The PDK used here is ASAP7 with modified .lib files: the timing, capacitance and power values were changed, while the .lef, .gds and wire RC files are unchanged. All results below are for the modified .lib, and differ from what the original PDK gives.

File: config.mk
export PLATFORM = asap7
export DESIGN_NAME = id_ex_stage
export DESIGN_NICKNAME = d
export VERILOG_FILES = /design/src/rtl/id_ex_stage.sv
export SDC_FILE = /design/constraint.sdc
export NUM_CORES = 1
export LEC_CHECK = 0
export BUFFER_PORTS_ARGS = -buffer_cell BUFx4_ASAP7_75t_R
export CORE_AREA = 0.5 0.5 13.8 14
export CORNER = WC
export DETAILED_ROUTE_END_ITERATION = 16
export DIE_AREA = 0 0 14.3 14.5
export MAX_ROUTING_LAYER = M5
export PLACE_DENSITY = 0.87
export SETUP_SLACK_MARGIN = 40.0
export SKIP_LAST_GASP = 1
export SLEW_MARGIN = 25
export SYNTH_ARGS = -nofsm -noshare
export SYNTH_HDL_FRONTEND = slang
export SYNTH_SLANG_ARGS = --single-unit
export WC_NLDM_LIB_FILES = /design/modified/asap7sc7p5t_AO_RVT_SS_nldm_211120.lib /design/modified/asap7sc7p5t_INVBUF_RVT_SS_nldm_220122.lib /design/modified/asap7sc7p5t_OA_RVT_SS_nldm_211120.lib /design/modified/asap7sc7p5t_SIMPLE_RVT_SS_nldm_211120.lib /design/modified/asap7sc7p5t_SEQ_RVT_SS_nldm_220123.lib
File: constraint.sdc
# times in ps, capacitances in fF
create_clock -name clk -period 970 [get_ports clk]
set_input_delay 97 -clock clk [delete_from_list [all_inputs] [get_ports clk]]
set_output_delay 97 -clock clk [all_outputs]
set_load 5 [all_outputs]
File: src/rtl/id_ex_stage.sv
// id_ex_stage
// ID/EX pipeline register plus operand forwarding for the ALU of the
// pipelined MIPS core. It latches the decoded instruction from ID on every
// rising edge. It loads a bubble on a taken branch (flush) or on a load-use
// hazard, and it takes the freshest ALU operands from the MEM and WB
// producers.
//
// Ports
//   clk, rst_n                         clock, async active-low reset
//   id_*                               decoded instruction from ID
//   flush                              squash the instruction entering EX
//   mem_reg_write/mem_rd_idx/mem_result  EX/MEM producer (highest priority)
//   wb_reg_write/wb_rd_idx/wb_result     MEM/WB producer
//   alu_opcode, alu_rs, alu_rt         ALU operands
//   ex_valid, ex_rd_idx, ex_reg_write,
//   ex_mem_read, ex_mem_write          control passed to EX/MEM
//   ex_store_data                      forwarded rt value for stores
//   stall_id                           hold PC and IF/ID this cycle
module id_ex_stage (
  input  logic        clk,
  input  logic        rst_n,
  input  logic        id_valid,
  input  logic [2:0]  id_alu_op,
  input  logic [4:0]  id_rs_idx,
  input  logic [4:0]  id_rt_idx,
  input  logic [4:0]  id_rd_idx,
  input  logic [31:0] id_rs_val,
  input  logic [31:0] id_rt_val,
  input  logic [31:0] id_imm,
  input  logic        id_use_imm,
  input  logic        id_reg_write,
  input  logic        id_mem_read,
  input  logic        id_mem_write,
  input  logic        flush,
  input  logic        mem_reg_write,
  input  logic [4:0]  mem_rd_idx,
  input  logic [31:0] mem_result,
  input  logic        wb_reg_write,
  input  logic [4:0]  wb_rd_idx,
  input  logic [31:0] wb_result,
  output logic [2:0]  alu_opcode,
  output logic [31:0] alu_rs,
  output logic [31:0] alu_rt,
  output logic        ex_valid,
  output logic [4:0]  ex_rd_idx,
  output logic        ex_reg_write,
  output logic        ex_mem_read,
  output logic        ex_mem_write,
  output logic [31:0] ex_store_data,
  output logic        stall_id
);

  logic        valid_q, valid_d;
  logic [2:0]  alu_op_q, alu_op_d;
  logic [4:0]  rs_idx_q, rs_idx_d;
  logic [4:0]  rt_idx_q, rt_idx_d;
  logic [4:0]  rd_idx_q, rd_idx_d;
  logic [31:0] rs_val_q, rs_val_d;
  logic [31:0] rt_val_q, rt_val_d;
  logic [31:0] imm_q, imm_d;
  logic        use_imm_q, use_imm_d;
  logic        reg_write_q, reg_write_d;
  logic        mem_read_q, mem_read_d;
  logic        mem_write_q, mem_write_d;

  logic [31:0] rs_fwd;
  logic [31:0] rt_fwd;

  // A load sitting in EX cannot supply its data until it reaches WB, so an
  // ID instruction reading that register must wait one cycle. The rt port
  // only counts when rt is actually read: as an ALU operand or as store data.
  always_comb begin
    stall_id = id_valid & valid_q & mem_read_q & (rd_idx_q != 5'd0) &
               ((rd_idx_q == id_rs_idx) |
                ((rd_idx_q == id_rt_idx) & (~id_use_imm | id_mem_write)));
  end

  // Flush and stall both load a bubble. Control bits are cleared so that the
  // bubble can never write state downstream. The data fields are don't-care
  // while valid is low.
  always_comb begin
    valid_d     = id_valid;
    alu_op_d    = id_alu_op;
    rs_idx_d    = id_rs_idx;
    rt_idx_d    = id_rt_idx;
    rd_idx_d    = id_rd_idx;
    rs_val_d    = id_rs_val;
    rt_val_d    = id_rt_val;
    imm_d       = id_imm;
    use_imm_d   = id_use_imm;
    reg_write_d = id_reg_write & id_valid;
    mem_read_d  = id_mem_read & id_valid;
    mem_write_d = id_mem_write & id_valid;
    if (flush | stall_id) begin
      valid_d     = 1'b0;
      reg_write_d = 1'b0;
      mem_read_d  = 1'b0;
      mem_write_d = 1'b0;
    end
  end

  always_ff @(posedge clk or negedge rst_n) begin
    if (!rst_n) begin
      valid_q     <= 1'b0;
      alu_op_q    <= 3'd0;
      rs_idx_q    <= 5'd0;
      rt_idx_q    <= 5'd0;
      rd_idx_q    <= 5'd0;
      rs_val_q    <= 32'd0;
      rt_val_q    <= 32'd0;
      imm_q       <= 32'd0;
      use_imm_q   <= 1'b0;
      reg_write_q <= 1'b0;
      mem_read_q  <= 1'b0;
      mem_write_q <= 1'b0;
    end else begin
      valid_q     <= valid_d;
      alu_op_q    <= alu_op_d;
      rs_idx_q    <= rs_idx_d;
      rt_idx_q    <= rt_idx_d;
      rd_idx_q    <= rd_idx_d;
      rs_val_q    <= rs_val_d;
      rt_val_q    <= rt_val_d;
      imm_q       <= imm_d;
      use_imm_q   <= use_imm_d;
      reg_write_q <= reg_write_d;
      mem_read_q  <= mem_read_d;
      mem_write_q <= mem_write_d;
    end
  end

  // $0 is hardwired to zero. For other registers MEM is the younger producer
  // and therefore takes priority over WB.
  always_comb begin
    if (rs_idx_q == 5'd0)
      rs_fwd = 32'd0;
    else if (mem_reg_write && (mem_rd_idx == rs_idx_q))
      rs_fwd = mem_result;
    else if (wb_reg_write && (wb_rd_idx == rs_idx_q))
      rs_fwd = wb_result;
    else
      rs_fwd = rs_val_q;
  end

  always_comb begin
    if (rt_idx_q == 5'd0)
      rt_fwd = 32'd0;
    else if (mem_reg_write && (mem_rd_idx == rt_idx_q))
      rt_fwd = mem_result;
    else if (wb_reg_write && (wb_rd_idx == rt_idx_q))
      rt_fwd = wb_result;
    else
      rt_fwd = rt_val_q;
  end

  assign alu_rs        = rs_fwd;
  assign ex_store_data = rt_fwd;
  assign alu_rt        = use_imm_q ? imm_q : rt_fwd;
  assign alu_opcode    = valid_q ? alu_op_q : 3'b000;
  assign ex_valid      = valid_q;
  assign ex_rd_idx     = valid_q ? rd_idx_q : 5'd0;
  assign ex_reg_write  = valid_q & reg_write_q;
  assign ex_mem_read   = valid_q & mem_read_q;
  assign ex_mem_write  = valid_q & mem_write_q;

endmodule

File: asap7_excerpts/config.mk
# From asap7/config.mk (excerpt)
# The design's config.mk overrides what is set with ?=.
export DONT_USE_CELLS          = *x1p*_ASAP7* *xp*_ASAP7*
export DONT_USE_CELLS          += SDF* ICG*
export IO_PLACER_H             ?= M4
export IO_PLACER_V             ?= M5
export PLACE_DENSITY ?= 0.60
export MIN_ROUTING_LAYER       ?= M2
export MIN_CLK_ROUTING_LAYER   ?= M4
export MAX_ROUTING_LAYER       ?= M7
File: asap7_excerpts/tech.lef
# From asap7/lef/asap7_tech_1x_201209.lef (excerpt)
LAYER M2
  TYPE ROUTING ;
  DIRECTION HORIZONTAL ;
  WIDTH 0.018 ;
  PITCH 0.045 0.036 ;
END M2
LAYER M3
  TYPE ROUTING ;
  DIRECTION VERTICAL ;
  PITCH 0.036 ;
  WIDTH 0.018 ;
END M3
LAYER M4
  TYPE ROUTING ;
  DIRECTION HORIZONTAL ;
  PITCH 0.048 ;
  WIDTH 0.024 ;
END M4
LAYER M5
  TYPE ROUTING ;
  DIRECTION VERTICAL ;
  PITCH 0.048 ;
  WIDTH 0.024 ;
END M5
LAYER M6
  TYPE ROUTING ;
  DIRECTION HORIZONTAL ;
  PITCH 0.064 ;
  WIDTH 0.032 ;
END M6
LAYER M7
  TYPE ROUTING ;
  DIRECTION VERTICAL ;
  PITCH 0.064 ;
  WIDTH 0.032 ;
  TYPE ROUTING ;
  DIRECTION VERTICAL ;
END M7
# From asap7/lef/asap7sc7p5t_28_R_1x_220121a.lef (excerpt)
SITE asap7sc7p5t
  CLASS CORE ;
  SIZE 0.054 BY 0.270 ;
END asap7sc7p5t
File: asap7_excerpts/setRC.tcl
# From asap7/setRC.tcl (excerpt)
# kohm/um and fF/um, for estimates until the routed wires are extracted.
set_layer_rc -layer M2 -resistance 4.62311E-02 -capacitance 1.84542E-01
set_layer_rc -layer M3 -resistance 3.63251E-02 -capacitance 1.53955E-01
set_layer_rc -layer M4 -resistance 2.03083E-02 -capacitance 1.89434E-01
set_layer_rc -layer M5 -resistance 1.93005E-02 -capacitance 1.71593E-01
set_layer_rc -layer M6 -resistance 1.18619E-02 -capacitance 1.76146E-01
set_layer_rc -layer M7 -resistance 1.25311E-02 -capacitance 1.47030E-01
set_wire_rc -signal -resistance 3.23151E-02 -capacitance 1.73323E-01
set_wire_rc -clock -resistance 5.13971E-02 -capacitance 1.44549E-01
File: asap7_excerpts/modified/cells.lib
/* modified .lib: these are not the original PDK's values */
/* An excerpt, not the whole library; the values are the modified ones that the flow read. It holds,
   for a selection of cell families, the type with the most total area after synthesis of run 1. It
   also covers part of the worst setup path after synthesis of run 1. Delay tables are given for
   some arcs of that path, cut to the rows and columns near its slews and loads. Where several
   tables fit an arc's edges, the slowest sets its delay; tables that set no delay on this path are
   left out. The other tables are samples, cut to their first index points. Units and nominal
   conditions, the same in each file, are given once. Everything else is left out. */
/* /design/modified/asap7sc7p5t_AO_RVT_SS_nldm_211120.lib (modified) */
library (asap7sc7p5t_AO_RVT_SS_nldm_211120) {
  delay_model : table_lookup;
  capacitive_load_unit (1,ff);
  leakage_power_unit : "1pW";
  time_unit : "1ps";
  voltage_unit : "1V";
  nom_voltage : 0.63;
  lu_table_template (delay_template_7x7_x1) {
    variable_1 : input_net_transition;
    variable_2 : total_output_net_capacitance;
  }
  cell (AO21x1_ASAP7_75t_R) {
    area : 0.08748;
    leakage_power () {
      value : 861.608;
    }
    pin (Y) {
      direction : output;
      function : "(A1 * A2) + (B)";
    }
    pin (A1) {
      direction : input;
      capacitance : 0.432185;
    }
    pin (A2) {
      direction : input;
      capacitance : 0.443732;
    }
    pin (B) {
      direction : input;
      capacitance : 0.444478;
    }
  }
  cell (AO21x2_ASAP7_75t_R) {
    area : 0.10206;
    pin (Y) {
      direction : output;
      function : "(A1 * A2) + (B)";
      timing () {
        related_pin : "A2";
        timing_sense : positive_unate;
        timing_type : combinational;
        cell_fall (delay_template_7x7_x1) {
          index_1 ("20, 40");
          index_2 ("1.44, 2.88, 5.76, 11.52");
          values ( \
            "36.6354, 41.5038, 49.4981, 63.3903", \
            "42.3445, 47.1895, 54.9261, 68.8297" \
          );
        }
      }
    }
    pin (A1) {
      direction : input;
      capacitance : 0.432561;
    }
    pin (A2) {
      direction : input;
      capacitance : 0.444936;
    }
    pin (B) {
      direction : input;
      capacitance : 0.445442;
    }
  }
}
/* /design/modified/asap7sc7p5t_INVBUF_RVT_SS_nldm_220122.lib (modified) */
library (asap7sc7p5t_INVBUF_RVT_SS_nldm_211120) {
  lu_table_template (delay_template_7x7_x1) {
    variable_1 : input_net_transition;
    variable_2 : total_output_net_capacitance;
  }
  cell (BUFx2_ASAP7_75t_R) {
    area : 0.0729;
    leakage_power () {
      value : 1848.18;
    }
    pin (Y) {
      direction : output;
      function : "A";
      timing () {
        related_pin : "A";
        timing_sense : positive_unate;
        timing_type : combinational;
        cell_fall (delay_template_7x7_x1) {
          index_1 ("10, 20, 40");
          index_2 ("2.88, 5.76, 11.52");
          values ( \
            "21.7436, 26.8065, 36.0714", \
            "24.0685, 29.1246, 38.4059", \
            "28.5731, 33.6092, 42.7942" \
          );
        }
      }
    }
    pin (A) {
      direction : input;
      capacitance : 0.602735;
    }
  }
  cell (INVx1_ASAP7_75t_R) {
    area : 0.04374;
    leakage_power () {
      value : 431.366;
    }
    pin (Y) {
      direction : output;
      function : "!A";
      timing () {
        related_pin : "A";
        timing_sense : negative_unate;
        timing_type : combinational;
        cell_rise (delay_template_7x7_x1) {
          index_1 ("5, 10");
          index_2 ("0.72, 1.44");
          values ( \
            "9.73731, 14.3308", \
            "11.4714, 16.0966" \
          );
        }
      }
    }
    pin (A) {
      direction : input;
      capacitance : 0.486163;
    }
  }
}
/* /design/modified/asap7sc7p5t_OA_RVT_SS_nldm_211120.lib (modified) */
library (asap7sc7p5t_OA_RVT_SS_nldm_211120) {
  lu_table_template (delay_template_7x7_x1) {
    variable_1 : input_net_transition;
    variable_2 : total_output_net_capacitance;
  }
  power_lut_template (power_template_7x7_x1) {
    variable_1 : input_transition_time;
    variable_2 : total_output_net_capacitance;
  }
  cell (OA211x2_ASAP7_75t_R) {
    area : 0.11664;
    leakage_power () {
      value : 1099.91;
    }
    pin (Y) {
      direction : output;
      function : "(A1 * B * C) + (A2 * B * C)";
      timing () {
        related_pin : "C";
        timing_sense : positive_unate;
        timing_type : combinational;
        when : "(A1 * !A2 * B)";
        cell_fall (delay_template_7x7_x1) {
          index_1 ("5, 10, 20");
          index_2 ("2.88, 5.76, 11.52");
          values ( \
            "41.2723, 48.0579, 59.2171", \
            "42.3078, 49.106, 60.2613", \
            "44.5744, 51.3859, 62.522" \
          );
        }
      }
      internal_power () {
        related_pin : "C";
        when : "(!A1 * A2 * B)";
        rise_power (power_template_7x7_x1) {
          index_1 ("5, 10");
          index_2 ("1.44, 2.88");
          values ( \
            "0.186023, 0.190898", \
            "0.185149, 0.190038" \
          );
        }
      }
    }
    pin (A1) {
      direction : input;
      capacitance : 0.529446;
    }
    pin (A2) {
      direction : input;
      capacitance : 0.563242;
    }
    pin (B) {
      direction : input;
      capacitance : 0.426982;
    }
    pin (C) {
      direction : input;
      capacitance : 0.438933;
    }
  }
}
/* /design/modified/asap7sc7p5t_SIMPLE_RVT_SS_nldm_211120.lib (modified) */
library (asap7sc7p5t_SIMPLE_RVT_SS_nldm_211120) {
  lu_table_template (delay_template_7x7_x1) {
    variable_1 : input_net_transition;
    variable_2 : total_output_net_capacitance;
  }
  power_lut_template (power_template_7x7_x1) {
    variable_1 : input_transition_time;
    variable_2 : total_output_net_capacitance;
  }
  cell (AND2x2_ASAP7_75t_R) {
    area : 0.08748;
    leakage_power () {
      value : 1806.77;
    }
    pin (Y) {
      direction : output;
      function : "(A * B)";
      timing () {
        related_pin : "B";
        timing_sense : positive_unate;
        timing_type : combinational;
        cell_fall (delay_template_7x7_x1) {
          index_1 ("40, 80");
          index_2 ("1.44, 2.88");
          values ( \
            "31.9096, 35.5091", \
            "40.5999, 44.53" \
          );
        }
      }
    }
    pin (A) {
      direction : input;
      capacitance : 0.384847;
    }
    pin (B) {
      direction : input;
      capacitance : 0.421734;
    }
  }
  cell (NAND2x1_ASAP7_75t_R) {
    area : 0.08748;
    leakage_power () {
      value : 866.915;
    }
    pin (Y) {
      direction : output;
      function : "(!A) + (!B)";
      timing () {
        related_pin : "A";
        timing_sense : negative_unate;
        timing_type : combinational;
        cell_rise (delay_template_7x7_x1) {
          index_1 ("5, 10, 20");
          index_2 ("0.72, 1.44, 2.88");
          values ( \
            "10.8693, 14.3158, 21.0635", \
            "12.0632, 15.5393, 22.315", \
            "14.632, 18.087, 24.863" \
          );
        }
      }
    }
    pin (A) {
      direction : input;
      capacitance : 1.15612;
    }
    pin (B) {
      direction : input;
      capacitance : 1.15556;
    }
  }
  cell (NOR2x1_ASAP7_75t_R) {
    area : 0.08748;
    leakage_power () {
      value : 892.67;
    }
    pin (Y) {
      direction : output;
      function : "(!A * !B)";
      timing () {
        related_pin : "A";
        timing_sense : negative_unate;
        timing_type : combinational;
        cell_rise (delay_template_7x7_x1) {
          index_1 ("5, 10, 20");
          index_2 ("0.72, 1.44, 2.88");
          values ( \
            "9.90074, 13.2023, 19.7334", \
            "11.0595, 14.3856, 20.9435", \
            "13.0656, 16.4165, 23.0143" \
          );
        }
      }
      internal_power () {
        related_pin : "B";
        rise_power (power_template_7x7_x1) {
          index_1 ("5, 10");
          index_2 ("0.72, 1.44");
          values ( \
            "0.291873, 0.29612", \
            "0.284047, 0.289142" \
          );
        }
      }
    }
    pin (A) {
      direction : input;
      capacitance : 0.921401;
    }
    pin (B) {
      direction : input;
      capacitance : 0.936541;
    }
  }
  cell (OR3x1_ASAP7_75t_R) {
    area : 0.08748;
    leakage_power () {
      value : 1069.55;
    }
    pin (Y) {
      direction : output;
      function : "(A) + (B) + (C)";
    }
    pin (A) {
      direction : input;
      capacitance : 0.571146;
    }
    pin (B) {
      direction : input;
      capacitance : 0.531339;
    }
    pin (C) {
      direction : input;
      capacitance : 0.531881;
    }
  }
  cell (OR4x1_ASAP7_75t_R) {
    area : 0.10206;
    pin (Y) {
      direction : output;
      function : "(A) + (B) + (C) + (D)";
      timing () {
        related_pin : "C";
        timing_sense : positive_unate;
        timing_type : combinational;
        cell_fall (delay_template_7x7_x1) {
          index_1 ("10, 20");
          index_2 ("0.72, 1.44");
          values ( \
            "46.0337, 51.1482", \
            "47.5475, 52.6562" \
          );
        }
      }
    }
    pin (A) {
      direction : input;
      capacitance : 0.576148;
    }
    pin (B) {
      direction : input;
      capacitance : 0.530275;
    }
    pin (C) {
      direction : input;
      capacitance : 0.526087;
    }
    pin (D) {
      direction : input;
      capacitance : 0.545944;
    }
  }
  cell (TIEHIx1_ASAP7_75t_R) {
    area : 0.04374;
    leakage_power () {
      value : 0.519119;
    }
    pin (H) {
      direction : output;
      function : "1";
    }
  }
  cell (XNOR2x2_ASAP7_75t_R) {
    area : 0.16038;
    leakage_power () {
      value : 1902.38;
    }
    pin (Y) {
      direction : output;
      function : "(A * B) + (!A * !B)";
      timing () {
        related_pin : "A";
        timing_sense : positive_unate;
        timing_type : combinational;
        when : "B";
        cell_rise (delay_template_7x7_x1) {
          index_1 ("5, 10, 20");
          index_2 ("1.44, 2.88");
          values ( \
            "30.6146, 36.2645", \
            "31.8851, 37.5371", \
            "34.3892, 40.0308" \
          );
        }
      }
    }
    pin (A) {
      direction : input;
      capacitance : 0.84806;
    }
    pin (B) {
      direction : input;
      capacitance : 0.807264;
    }
  }
}
/* /design/modified/asap7sc7p5t_SEQ_RVT_SS_nldm_220123.lib (modified) */
library (asap7sc7p5t_SEQ_RVT_SS_nldm_220123) {
  lu_table_template (delay_template_7x7) {
    variable_1 : input_net_transition;
    variable_2 : total_output_net_capacitance;
  }
  power_lut_template (passive_power_template_7x1) {
    variable_1 : input_transition_time;
  }
  cell (DFFASRHQNx1_ASAP7_75t_R) {
    area : 0.37908;
    leakage_power () {
      value : 2803.07;
    }
    pin (QN) {
      direction : output;
      function : "IQN";
      timing () {
        related_pin : "CLK";
        timing_sense : non_unate;
        timing_type : rising_edge;
        cell_fall (delay_template_7x7) {
          index_1 ("5, 10");
          index_2 ("2.88, 5.76");
          values ( \
            "108.05, 129.422", \
            "109.98, 131.337" \
          );
        }
      }
    }
    pin (CLK) {
      direction : input;
      capacitance : 0.403603;
      internal_power () {
        when : "(!D * !RESETN * !SETN * !QN)";
        rise_power (passive_power_template_7x1) {
          index_1 ("5, 10");
          values ( \
            "0.333261, 0.330793" \
          );
        }
      }
    }
    pin (D) {
      direction : input;
      capacitance : 0.490864;
    }
    pin (RESETN) {
      direction : input;
      capacitance : 0.654743;
    }
    pin (SETN) {
      direction : input;
      capacitance : 0.954561;
    }
    ff (IQN,IQNN) {
      clear : "!SETN";
      clocked_on : "CLK";
      next_state : "!D";
      preset : "!RESETN";
    }
  }
}
The following results are with the modified .lib, not the original.
**Use of the excerpt's cells after synthesis of run 1**

Instances and area:

| cell | number | area (um^2) |
|---|---|---|
| DFFASRHQNx1 | 119 | 45.111 |
| OA211x2 | 70 | 8.165 |
| NOR2x1 | 48 | 4.199 |
| AO21x1 | 45 | 3.937 |
| BUFx2 | 53 | 3.864 |
| AND2x2 | 37 | 3.237 |
| OR3x1 | 27 | 2.362 |
| AO21x2 | 20 | 2.041 |
| XNOR2x2 | 12 | 1.925 |
| INVx1 | 43 | 1.881 |
| NAND2x1 | 11 | 0.962 |
| OR4x1 | 4 | 0.408 |
| TIEHIx1 | 1 | 0.044 |
| other types (17) | 135 | 15.863 |
| all cells | 625 | 93.997 |

**Worst setup path after synthesis of run 1, arc by arc**

No wires, ideal clock.

- Path kind: register -> output
- Clock arrival at the launching flip-flop: 0.0 ps

Arc by arc:

| cell | arc | edge in and out | input slew (ps) | fanout | load capacitance (fF) | cell delay (ps) | arrival at the output (ps) |
|---|---|---|---|---|---|---|---|
| DFFASRHQNx1 | CLK to QN | rise to fall | 0.0 | 6 | 4.51 | 118.3 | 118.3 |
| AND2x2 | B to Y | fall to fall | 78.4 | 1 | 0.53 | 37.8 | 156.0 |
| OR4x1 | C to Y | fall to fall | 10.7 | 1 | 0.60 | 45.3 | 201.3 |
| BUFx2 | A to Y | fall to fall | 17.2 | 9 | 4.93 | 27.0 | 228.3 |
| BUFx2 | A to Y | fall to fall | 20.2 | 10 | 5.32 | 28.4 | 256.7 |
| OR3x1 | C to Y | fall to fall | 21.4 | 1 | 0.43 | 35.9 | 292.6 |
| OA211x2 | C to Y | fall to fall | 12.9 | 2 | 5.44 | 49.0 | 341.7 |
| AO21x2 | A2 to Y | fall to fall | 29.6 | 1 | 5.00 | 50.0 | 391.7 |

- Arrival time: 391.7 ps
- Data required time: 873.0 ps
- Setup slack: 481.3 ps

The following results are with the modified .lib, not the original.
==> run metrics, run 1 <==
Synth Warn #=1; path type of the worst setup path=reg -> out; wire length on M4=around 430 um; Hold Path Class=in -> reg; post-synth top area share=0.4799; gpl congestion=0.6824; routed vias=slightly above 8,000; RSZ-0062 raised after global routing=false; Gate Count Post-Synth=625; Final min period=roughly 700 ps; Syn Area/Cell=0.1504 um^2; Synth area leaders=DFFASRHQNx1 (48%), OA211x2 (8.7%), NOR2x1 (4.5%); Site Rows=between 40 and 50; Max transition margin=0.2752; vias in the first global route=7,817; Residual DRC=0; post_cts resized=0; Seq cells post-synth=between 100 and 150; Worst Path Max Fanout=33; remaining global-route overflow=0; Setup violations, final=0; die height=approximately 15 um; htree depth=4; DR pass1 iterations=4; DR iter-0 viols=roughly 380; routed length on M3=roughly 1.3 mm; cts hold-fix bufs=0; CTS tree=built; LEAKAGE=1207 nW; Crit path arrival time=roughly 600 ps; Hold Vio Cnt, Final=0; setup slack at placement=about 360 ps; first-pass GRT wire length=4.076 mm; Pwr per Cell Area=approximately 2600 nW/um^2; CP startpoint kind=flop; maxcap violations=0; slew at the pin closest to its max-slew limit=232.0 ps; die width=roughly 14 um; Ports=307; Fin Setup TNS=0 ps; largest net degree at the start of global routing=84; synth unique cells=30; post-route ant nets=0; Critical Path End Type=output port; final period utilization=0.7156; synthesized cell area=about 94 um^2; TritonCTS Sinks=around 120; Max Slew Vio Count=0; register area share after synthesis=0.4799; Setup Buffers After CTS=0; layout net count=around 1,200; Yosys top cell by area=DFFASRHQNx1; CTS buffer count=17; Final Power=approximately 0.35 mW; area grow syn2layout=45.17%; status=finished, final reports clean; final setup margin=between 200 and 300 ps; share of cells above drive strength 1=0.5281; Max IR drop VDD=0.0009862 V; n_diodes=0; WL M2=795 um; IO Port Bufs=306; Clock Tree Buf Depth=2; Critical Path RT=between 800 and 900 ps; Clock Tree Root=BUFx4; Via-to-Cell Ratio=between 7 and 8; Core Util, Final=0.7796; total die area=207.4 um^2; skew final=4.261 ps; Worst-path clk slew=between 10 and 15 ps; Peak Freq=1.441 GHz; Total Routed Length=about 2.7 mm; dpl hpwl=2.011 mm; WL/cell=between 2 and 2.5 um; Tot GR Track Use=0.2062; Initial Utilization=0.5370; worst-skew pair later-pin latency=78 ps; Core Area=around 180 um^2
[cell usage in the layout (no fill, tap or decap)]
| master | count |
|---|---|
| XNOR2x2 | 12 |
| OR3x1 | 27 |
| NOR2x1 | 48 |
| OR4x1 | 4 |
| BUFx4f | 15 |
| BUFx12f | 1 |
| OR2x4 | 1 |
| OA21x2 | 36 |
| BUFx12 | 2 |
| AND5x1 | 2 |
| AO21x1 | 45 |
| OA211x2 | 70 |
| INVx1 | 44 |
| AOI22x1 | 1 |
| BUFx2 | 7 |
| BUFx8 | 1 |
| BUFx10 | 16 |
| AO22x2 | 1 |
| DFFASRHQNx1 | 119 |
| BUFx6f | 3 |
| OR2x2 | 5 |
| INVx4 | 5 |
| XOR2x2 | 10 |
| TIEHIx1 | 119 |
| OR5x1 | 2 |
| AO221x1 | 5 |
| NAND2x1 | 11 |
| AND2x2 | 37 |
| AND4x1 | 6 |
| AO21x2 | 20 |
| OAI21x1 | 1 |
| BUFx3 | 5 |
| AO32x1 | 27 |
| BUFx4 | 307 |
| XNOR2x1 | 1 |
| AOI21x1 | 27 |
| AND3x1 | 6 |
[Yosys cell counts]
library cell  count
OAI21x1           1
BUFx2            53
OR2x2             5
OR4x1             4
AO21x2           20
DFFASRHQNx1     119
XOR2x2           10
NOR2x1           48
AOI22x1           1
OR3x1            27
OR5x1             2
AOI21x1          27
XNOR2x2          12
AND4x1            6
AND3x1            6
NAND2x1          11
BUFx6f            2
XNOR2x1           1
AO32x1           27
AO221x1           5
AND2x2           37
OR2x4             1
AO22x2            1
AO21x1           45
OA21x2           36
AND5x1            2
BUFx12f           2
INVx1            43
OA211x2          70
TIEHIx1           1
[final cells by class]
type,count,area (um^2)
sequential,119,45.11
multi-input combinational,405,42.28
fill,856,38.58
timing repair buffer,333,34.54
tie,119,5.205
clock buffer,24,4.097
tap,98,2.858
inverter,43,1.881
clock inverter,6,0.4811
[routing by layer]
| layer | share of wire | global-route usage |
|---|---|---|
| M2 | 0.29 | 0.3321 |
| M3 | 0.48 | 0.3142 |
| M4 | 0.16 | 0.06872 |
| M5 | 0.072 | 0.06793 |
| M6 | 0 | - |
| M7 | 0 | - |
[cells by family after synthesis]
| kind of cell | count (synthesis) | share of synthesized area |
|---|---|---|
| other cells | 1 | 0.0004653 |
| compound gates | 233 | 0.2687 |
| buf+inv | 100 | 0.06980 |
| simple gates | 149 | 0.1418 |
| xor+xnor | 23 | 0.03940 |
| flops | 119 | 0.4799 |
[flip-flops by register name (all words and copies together), names as in the netlist]
| register | cells |
|---|---|
| alu_op_q | 3 |
| use_imm_q | 1 |
| mem_read_q | 1 |
| rs_val_q | 32 |
| ex_valid | 1 |
| imm_q | 32 |
| reg_write_q | 1 |
| rs_idx_q | 5 |
| rt_idx_q | 5 |
| rt_val_q | 32 |
| rd_idx_q | 5 |
| mem_write_q | 1 |
[worst max-delay path, cell delays in order, from the launching register on]
cell and delay, ps:
DFFASRHQNx1 118, XOR2x2 61, AND5x1 46, BUFx2 62, NAND2x1 61, BUFx2 59
OA211x2 43, OA21x2 25, BUFx4 30
[power by group]
group | switching (mW) | internal (mW)
sequential | 0.00352 | 0.151
combinational | 0.0440 | 0.0480
clock | 0.0443 | 0.0587
total | 0.0918 | 0.257
[path summary, 6_finish.rpt]
path,slack [ps],cells after the start,start,end
worst max register to register,648,3,ex_valid$_DFF_PN0_,mem_write_q$_DFF_PN0_
worst min-delay path,19,1,id_imm[29],imm_q[29]$_DFF_PN0_
worst max-delay path,276,8,rs_idx_q[3]$_DFF_PN0_,alu_rs[31]
min in group asynchronous,30,1,rst_n,imm_q[14]$_DFF_PN0_
max in group asynchronous,768,2,rst_n,rs_val_q[3]$_DFF_PN0_
worst min register to register,145,2,mem_read_q$_DFF_PN0_,ex_valid$_DFF_PN0_
[through the flow]
| step | hold WS, ps | cells | cell area [um^2] |
|---|---|---|---|
| 2_1_floorplan | 67.62 | 743 | 99.16 |
| 3_3_place_gp | 101.4 | 1097 | 129.1 |
| 3_5_place_dp | 101.4 | 1107 | 130.2 |
| 4_1_cts | 16.83 | 1137 | 134.8 |
| 5_1_grt | 14.58 | 1147 | 136.5 |
| 6_report | 18.93 | 1147 | 136.5 |
No activity file was read; power rests on OpenSTA's default activity.
==> run 2: changes to the inputs <==
--- a/config.mk
+++ b/config.mk
@@ -6,12 +6,12 @@
 export NUM_CORES = 1
 export LEC_CHECK = 0
 export BUFFER_PORTS_ARGS = -buffer_cell BUFx4_ASAP7_75t_R
-export CORE_AREA = 0.5 0.5 13.8 14
+export CORE_AREA = 0.5 0.5 15.1 15.3
 export CORNER = WC
 export DETAILED_ROUTE_END_ITERATION = 16
-export DIE_AREA = 0 0 14.3 14.5
+export DIE_AREA = 0 0 15.6 15.8
 export MAX_ROUTING_LAYER = M5
-export PLACE_DENSITY = 0.87
+export PLACE_DENSITY = 0.78
 export SETUP_SLACK_MARGIN = 40.0
 export SKIP_LAST_GASP = 1
 export SLEW_MARGIN = 25
==> constraint.sdc (replaced) <==
# times in ps, capacitances in fF
create_clock -name clk -period 610 [get_ports clk]
set_input_delay 61 -clock clk [delete_from_list [all_inputs] [get_ports clk]]
set_output_delay 61 -clock clk [all_outputs]
set_load 5 [all_outputs]
The following results are with the modified .lib, not the original.
==> run 2 against run 1 <==
Net effect: count of clock-buffer cells in the layout fell by 4; clock skew up 0.92 ps; first-iteration DRC count fell by 37%; non-clock buffer count up 238; setup slack worse by 220 ps; sequential share of layout area down 3.9 points; critical path type unchanged; critical endpoint is now alu_rs[18]; largest cell class is now buffers.
==> run metrics, run 2 (synthesized netlist as in run 1, its figures left out) <==
WL/cell=2.204 um (-6.6%); Max transition margin=0.3667 (+0.09151); CTS buffer count=17 (unchanged); total die area=246.5 um^2 (+19%); slew at the pin closest to its max-slew limit=202.7 ps (-29.28 ps); reg2reg end=reg_write_q$_DFF_PN0_; Worst Path Max Fanout=19 (-42%); register area=45.11 um^2 (unchanged); maxcap violations=0 (unchanged); commonest non-fill, non-tap cell in the layout=BUFx4; M4 Usage GRT=0.05859 (-0.01013); vias in the first global route=8,886 (+14%); Hold Vio Cnt, Final=0 (unchanged); layout filler cell count=997 (+16%); Total Routed Length=3.079 mm (+14%); Core Area=211.8 um^2 (+21%); die width=15.60 um (+9.1%); status=finished, final reports clean; Clock Tree Root=BUFx4; reg2reg setup slack=284 ps (-364 ps); Cell Int Power=0.4196 mW (+63%); worst-skew pair later-pin latency=79 ps (about the same); Critical Path RT=549 ps (-324 ps); gpl congestion=0.6392 (-6.3%); M3 Track Usage GR=0.3038 (-0.01034); n_diodes=0 (unchanged); NetSw=0.1638 mW (+78%); path type of the worst setup path=reg -> out; first-pass GRT wire length=4.585 mm (+12%); Max IR drop VDD=0.001727 V (+75%); Via-to-Cell Ratio=6.680 (-7.6%); Site Rows=54 (+10%); routed vias=9,332 (+13%); Fin Setup TNS=0 ps (unchanged); Pwr per Cell Area=3783 nW/um^2 (+47%); Ports=307 (unchanged); Fin Hold WS=9.254 ps (-9.674 ps); M2 usage=0.3214 (-0.01068); Tot GR Track Use=0.1944 (-0.01180); top flop regs=imm_q (32), rs_val_q (32), rt_val_q (32); clock share of power=0.296 (+0.002); final period utilization=0.9092; TritonCTS Sinks=119 (unchanged); DR iter-0 viols=237 (-37%); CP startpoint kind=flop; area of the multi-input gates=42.38 um^2 (+0.24%); post-route ant nets=0 (unchanged); combinational power share=0.287 (+0.022); skew final=5.180 ps (+0.9195 ps); Hold Path Class=in -> async; die height=15.80 um (+9.0%); Crit path arrival time=494 ps (-104 ps); R2R Path Start=rd_idx_q[1]$_DFF_PN0_; Flop pwr share=0.417 (-0.024); CTS tree=built; Peak Freq=1.803 GHz; Initial Utilization=0.4438 (-0.09320); grt peak-use layer=M2; area grow syn2layout=64.45%; DR pass1 iterations=4 (unchanged); IO Port Bufs=306 (unchanged); Residual DRC=0 (unchanged); crit-path cells=XOR2x2, AND5x1, NAND2x2, BUFx2, OA211x2, OA21x2, BUFx4; most frequent cells in the layout=BUFx4 (307), BUFx2 (255), DFFASRHQNx1 (119), TIEHIx1 (119), OA211x2 (70); path depth of the worst reg2reg path=5 (+2); Critical Path End Type=output port; largest net degree at the start of global routing=90 (+7.1%); Worst-path clk slew=15 ps (+3 ps); RSZ-0062 raised after global routing=false; critical path's slowest cell=DFFASRHQNx1; htree depth=4 (unchanged); Sw Ratio=0.2801 (+0.01814); remaining global-route overflow=0 (unchanged); Setup violations, final=0 (unchanged); LEAKAGE=1393 nW (+15%); dpl hpwl=2.075 mm (+3.2%); Final min period=554.6 ps; Clock Tree Buf Depth=2 (unchanged); Max Slew Vio Count=0 (unchanged); Critical Path Max Stage Delay=112 ps (-6 ps); share of cells above drive strength 1=0.6183 (+0.09019); layout net count=1,474 (+19%)
==> run 2: cell types whose count changed in the layout (fill, tap and decap cells not counted), moves of 3 or more <==
cell | before | now
BUFx2 | 7 | 255
BUFx4f | 15 | 0
BUFx6f | 3 | 0
BUFx3 | 5 | 9
CKINVDCx5p33 | 0 | 4
==> run 2: area by class of cell <==
cell class	instances	share of cell area
clock buffer	20	0.02349
timing repair buffer	571	0.3314
sequential	119	0.2918
clock inverter	12	0.01292
multi-input combinational	405	0.2742
tie	119	0.03367
inverter	43	0.01217
tap	108	0.02037
==> run 2: through the flow <==
| step | util | worst slack [ps] | total power, mW | instance area, um^2 | std cells |
|---|---|---|---|---|---|
| CTS | 0.7193 | 40.00 | 0.5814 | 152.3 | 1375 |
| global placement | 0.6147 | 114.9 | 0.3911 | 130.2 | 1117 |
| global route | 0.7299 | 44.24 | 0.5980 | 154.6 | 1397 |
| detailed placement | 0.6147 | 113.6 | 0.3919 | 130.2 | 1117 |
| floorplan | - | 157.3 | 0.3360 | 99.16 | 743 |
| finish | 0.7299 | 55.41 | 0.5848 | 154.6 | 1397 |
==> run 2: worst max path at each step <==
stage,from,endpoint,slack [ps]
5_1_grt,rs_idx_q[2]$_DFF_PN0_,alu_rs[18],44
3_3_place_gp,rs_idx_q[3]$_DFF_PN0_,alu_rs[17],115
3_5_place_dp,rs_idx_q[3]$_DFF_PN0_,alu_rs[17],114
2_1_floorplan,rt_idx_q[4]$_DFF_PN0_,alu_rt[10],157
4_1_cts,rt_idx_q[0]$_DFF_PN0_,ex_store_data[24],40
6_report,rs_idx_q[2]$_DFF_PN0_,alu_rs[18],55
==> run 2: repair_timing <==
action / 4_1_cts / 5_1_grt
gates resized for setup: 1 / 3
gates cloned: 0 / 0
hold endpoints to repair: 116 / 56
setup buffers: 6 / 3
hold buffers: 220 / 17
setup endpoints to repair: 32 / 69
==> run 2: power by group through the flow <==
stage / clock network [mW] / registers [mW] / logic (mW)
final: 0.173 / 0.244 / 0.168
after global routing: 0.181 / 0.244 / 0.173
after global placement: 0 / 0.247 / 0.144
after floorplan: 0 / 0.247 / 0.0894
after CTS: 0.174 / 0.244 / 0.163
after detailed placement: 0 / 0.247 / 0.145
==> run 2: per-layer routing <==
layer,vias up,wire length (um)
M6,0,0
M2,4869,958
M3,876,1498
M1,3401,-
M7,-,0
M4,186,435
M5,0,186
==> run 2: worst max-delay path, delay by kind of cell, from the launching register on <==
family	cells	cell delay [ps]
buf+inv	2	80
simple gates	2	93
xor+xnor	1	59
compound gates	2	67
flops	1	112
==> run 3: changes to the inputs <==
--- a/config.mk
+++ b/config.mk
@@ -5,13 +5,14 @@
 export SDC_FILE = /design/constraint.sdc
 export NUM_CORES = 1
 export LEC_CHECK = 0
+export ABC_AREA = 1
 export BUFFER_PORTS_ARGS = -buffer_cell BUFx4_ASAP7_75t_R
-export CORE_AREA = 0.5 0.5 15.1 15.3
+export CORE_AREA = 0.5 0.5 15.6 15.8
 export CORNER = WC
 export DETAILED_ROUTE_END_ITERATION = 16
-export DIE_AREA = 0 0 15.6 15.8
+export DIE_AREA = 0 0 16.1 16.3
 export MAX_ROUTING_LAYER = M5
-export PLACE_DENSITY = 0.78
+export PLACE_DENSITY = 0.79
 export SETUP_SLACK_MARGIN = 40.0
 export SKIP_LAST_GASP = 1
 export SLEW_MARGIN = 25
==> constraint.sdc (replaced) <==
# times in ps, capacitances in fF
create_clock -name clk -period 610 [get_ports clk]
set_input_delay 30.5 -clock clk [delete_from_list [all_inputs] [get_ports clk]]
set_output_delay 30.5 -clock clk [all_outputs]
set_load 5 [all_outputs]
The following results are with the modified .lib, not the original.
==> run 3 against run 2 <==
Net effect: maximum frequency grew 1.5%; synthesized cell count increased by 22%; sequential cell count stayed put; sequential share of layout area shrank 4.4 points; largest cell class unchanged; area after synthesis rose by 12%; first-iteration DRC count is 14% lower; die area is 6.5% higher; critical endpoint is now alu_rs[16]; critical path type unchanged.
==> run metrics, run 3 <==
path depth of the worst reg2reg path=7 (+2); Residual DRC=0 (unchanged); Critical Path Max Stage Delay=117 ps (+5 ps); WL/cell=2.017 um (-8.5%); dpl hpwl=2.069 mm (-0.29%); Final min period=546.6 ps (-7.962 ps); remaining global-route overflow=0 (unchanged); gpl congestion=0.6256 (-2.1%); count leader, synth=OAI21x1; synth cell count leaders=OAI21x1 (132), AOI21x1 (129), NOR2x1 (127), DFFASRHQNx1 (119), INVx1 (114); Yosys top cell by area=DFFASRHQNx1; Synth Warn #=1 (unchanged); LEAKAGE=1663 nW (+19%); reg2reg end=mem_write_q$_DFF_PN0_; Clock Tree Root=BUFx4; Peak Freq=1.829 GHz (+1.5%); Initial Utilization=0.4638 (+0.02001); critical path's slowest cell=DFFASRHQNx1; Syn Area/Cell=0.1385 um^2 (-7.9%); Setup violations, final=0 (unchanged); Max transition margin=0.2721 (-0.09458); DR iter-0 viols=205 (-14%); post-route ant nets=0 (unchanged); Hold Path Class=in -> async; Tot GR Track Use=0.1855 (-0.008875); first-pass GRT wire length=4.701 mm (+2.5%); CP startpoint kind=flop; CTS buffer count=17 (unchanged); largest net degree at the start of global routing=59 (-34%); Hold Vio Cnt, Final=0 (unchanged); synth unique cells=28 (-6.7%); skew final=5.674 ps (+0.4935 ps); Gate Count Post-Synth=760 (+22%); synthesized cell area=105.3 um^2 (+12%); IO Port Bufs=306 (unchanged); maxcap violations=0 (unchanged); CTS tree=built; Setup Buffers After CTS=0 (-6); routed vias=10,875 (+17%); Core Area=227.0 um^2 (+7.2%); htree depth=4 (unchanged); Total Routed Length=3.560 mm (+16%); register area share after synthesis=0.4285 (-0.05144); area grow syn2layout=73.01%; Crit path buffers/inverters=2 (unchanged); DR pass1 iterations=4 (unchanged); layout net count=1,839 (+25%); R2R Path Start=ex_valid$_DFF_PN0_; final non-filler cell total=1,765 (+26%); status=finished, final reports clean; Seq cells post-synth=119 (unchanged); Critical Path RT=580 ps (+30 ps); slew at the pin closest to its max-slew limit=232.9 ps (+30.26 ps); Worst Path Max Fanout=33 (+14); layout filler cell count=894 (-10%); delay-heaviest family, CP=flip-flops; vias in the first global route=9,515 (+7.1%); Fin Setup TNS=0 ps (unchanged); TritonCTS Sinks=119 (unchanged); top flop regs=imm_q (32), rs_val_q (32), rt_val_q (32); Critical Path End Type=output port; most frequent cells in the layout=BUFx2 (478), BUFx4 (307), OAI21x1 (132); Worst-path clk slew=16 ps (about the same); number of instances in the placed design=1,263 (+13%); reg2reg setup slack=238 ps (-46 ps); Pwr per Cell Area=3334 nW/um^2 (-12%); Site Rows=56 (+3.7%); area of the multi-input gates=49.53 um^2 (+17%); total die area=262.4 um^2 (+6.5%); RSZ-0062 raised after global routing=false; die height=16.30 um (+3.2%); Synth area leaders=DFFASRHQNx1 (43%), OAI21x1 (15%), AOI21x1 (14%); Clock Tree Buf Depth=2 (unchanged); final period utilization=0.8961 (-0.01305); Async SR Flop Fraction=1.000 (unchanged); share of cells above drive strength 1=0.5330 (-0.08534); Primary FF master, synth=DFFASRHQNx1; post-synth top area share=0.4285 (-0.05144); Crit path arrival time=516 ps (+23 ps); die width=16.10 um (+3.2%); register area=45.11 um^2 (unchanged); n_diodes=0 (unchanged); Via-to-Cell Ratio=6.161 (-7.8%); crit-path cells=XOR2x2, AND3x2, NAND2x2, BUFx6f, OAI21x1, AOI21x1, BUFx4; Max Slew Vio Count=0 (unchanged); worst-skew pair later-pin latency=80 ps (about the same); Max IR drop VDD=0.001630 V (-5.6%); path type of the worst setup path=reg -> out; Ports=307 (unchanged); commonest non-fill, non-tap cell in the layout=BUFx2
## run 3: changes by cell type in the layout (fill, tap and decap cells not counted), moves of 36 or more
cell | previous run | this run
AO21x1 | 45 | 0
BUFx2 | 255 | 478
OA211x2 | 70 | 0
AOI21x1 | 27 | 129
INVx1 | 43 | 113
NOR2x1 | 48 | 127
OA21x2 | 36 | 0
OAI21x1 | 1 | 132
## run 3: repair_timing
action	in CTS	in global routing
gates resized for setup	0	0
hold buffers	260	211
endpoints found under the hold margin	207	107
## run 3: worst max-delay path by stage
| stage | start | endpoint | slack [ps] | cells past startpoint |
|---|---|---|---|---|
| floorplan | rt_idx_q[0]$_DFF_PN0_ | alu_rt[10] | 265 | 8 |
| global placement | rt_idx_q[2]$_DFF_PN0_ | alu_rt[25] | 172 | 7 |
| finish | rs_idx_q[4]$_DFF_PN0_ | alu_rs[16] | 63 | 7 |
| detailed placement | rt_idx_q[0]$_DFF_PN0_ | ex_store_data[23] | 173 | 8 |
| global route | rs_idx_q[4]$_DFF_PN0_ | alu_rs[13] | 55 | 7 |
| CTS | rt_idx_q[0]$_DFF_PN0_ | ex_store_data[10] | 87 | 8 |
## run 3: cells by family after synthesis
| kind of cell | after synthesis | synth area share |
|---|---|---|
| other cells | 1 | 0.0004155 |
| simple gates | 163 | 0.1444 |
| buf+inv | 192 | 0.1007 |
| xor+xnor | 20 | 0.03130 |
| flops | 119 | 0.4285 |
| compound gates | 265 | 0.2947 |
## run 3: report_power, final
part           switching, mW  internal (mW)
combinational         0.0961         0.0913
clock                 0.0837         0.0891
sequential           0.00616          0.239
total                  0.186          0.420
## run 3: layer usage
| layer | vias up | GRT usage | wire length (um) |
|---|---|---|---|
| M7 | - | - | 0 |
| M6 | 0 | - | 0 |
| M5 | 0 | 0.05232 | 213 |
| M4 | 226 | 0.04290 | 390 |
| M3 | 908 | 0.3041 | 1897 |
| M2 | 5728 | 0.2978 | 1058 |
| M1 | 4013 | - | - |
## run 3: cell type report
type | instances | share of cell area
Inverter | 145 | 0.03746
Tie cell | 119 | 0.02858
Clock inverter | 13 | 0.008965
Timing Repair Buffer | 791 | 0.3684
Sequential cell | 119 | 0.2477
Tap cell | 112 | 0.01793
Clock buffer | 18 | 0.01913
Multi-Input combinational cell | 448 | 0.2719
## run 3: stage by stage
stage	hold slack (ps)	power (mW)	util	setup slack, ps	area, um^2
after floorplan	1.122	0.3380	-	264.7	110.4
after global placement	34.86	0.3935	0.6267	171.8	142.3
after detailed placement	34.93	0.3951	0.6287	173.0	142.7
after CTS	-18.82	0.5850	0.7347	87.18	166.8
after global routing	-0.1555	0.6201	0.8025	55.50	182.1
final	2.035	0.6072	0.8025	63.37	182.1
## run 3: worst register-to-register path: stages, from the launching register on
cell         delay, ps
DFFASRHQNx1        178
NOR2x1              54
NAND2x1             22
NOR2x1              16
OAI21x1             12
NAND2x1             25
NOR2x1              17
BUFx2               19
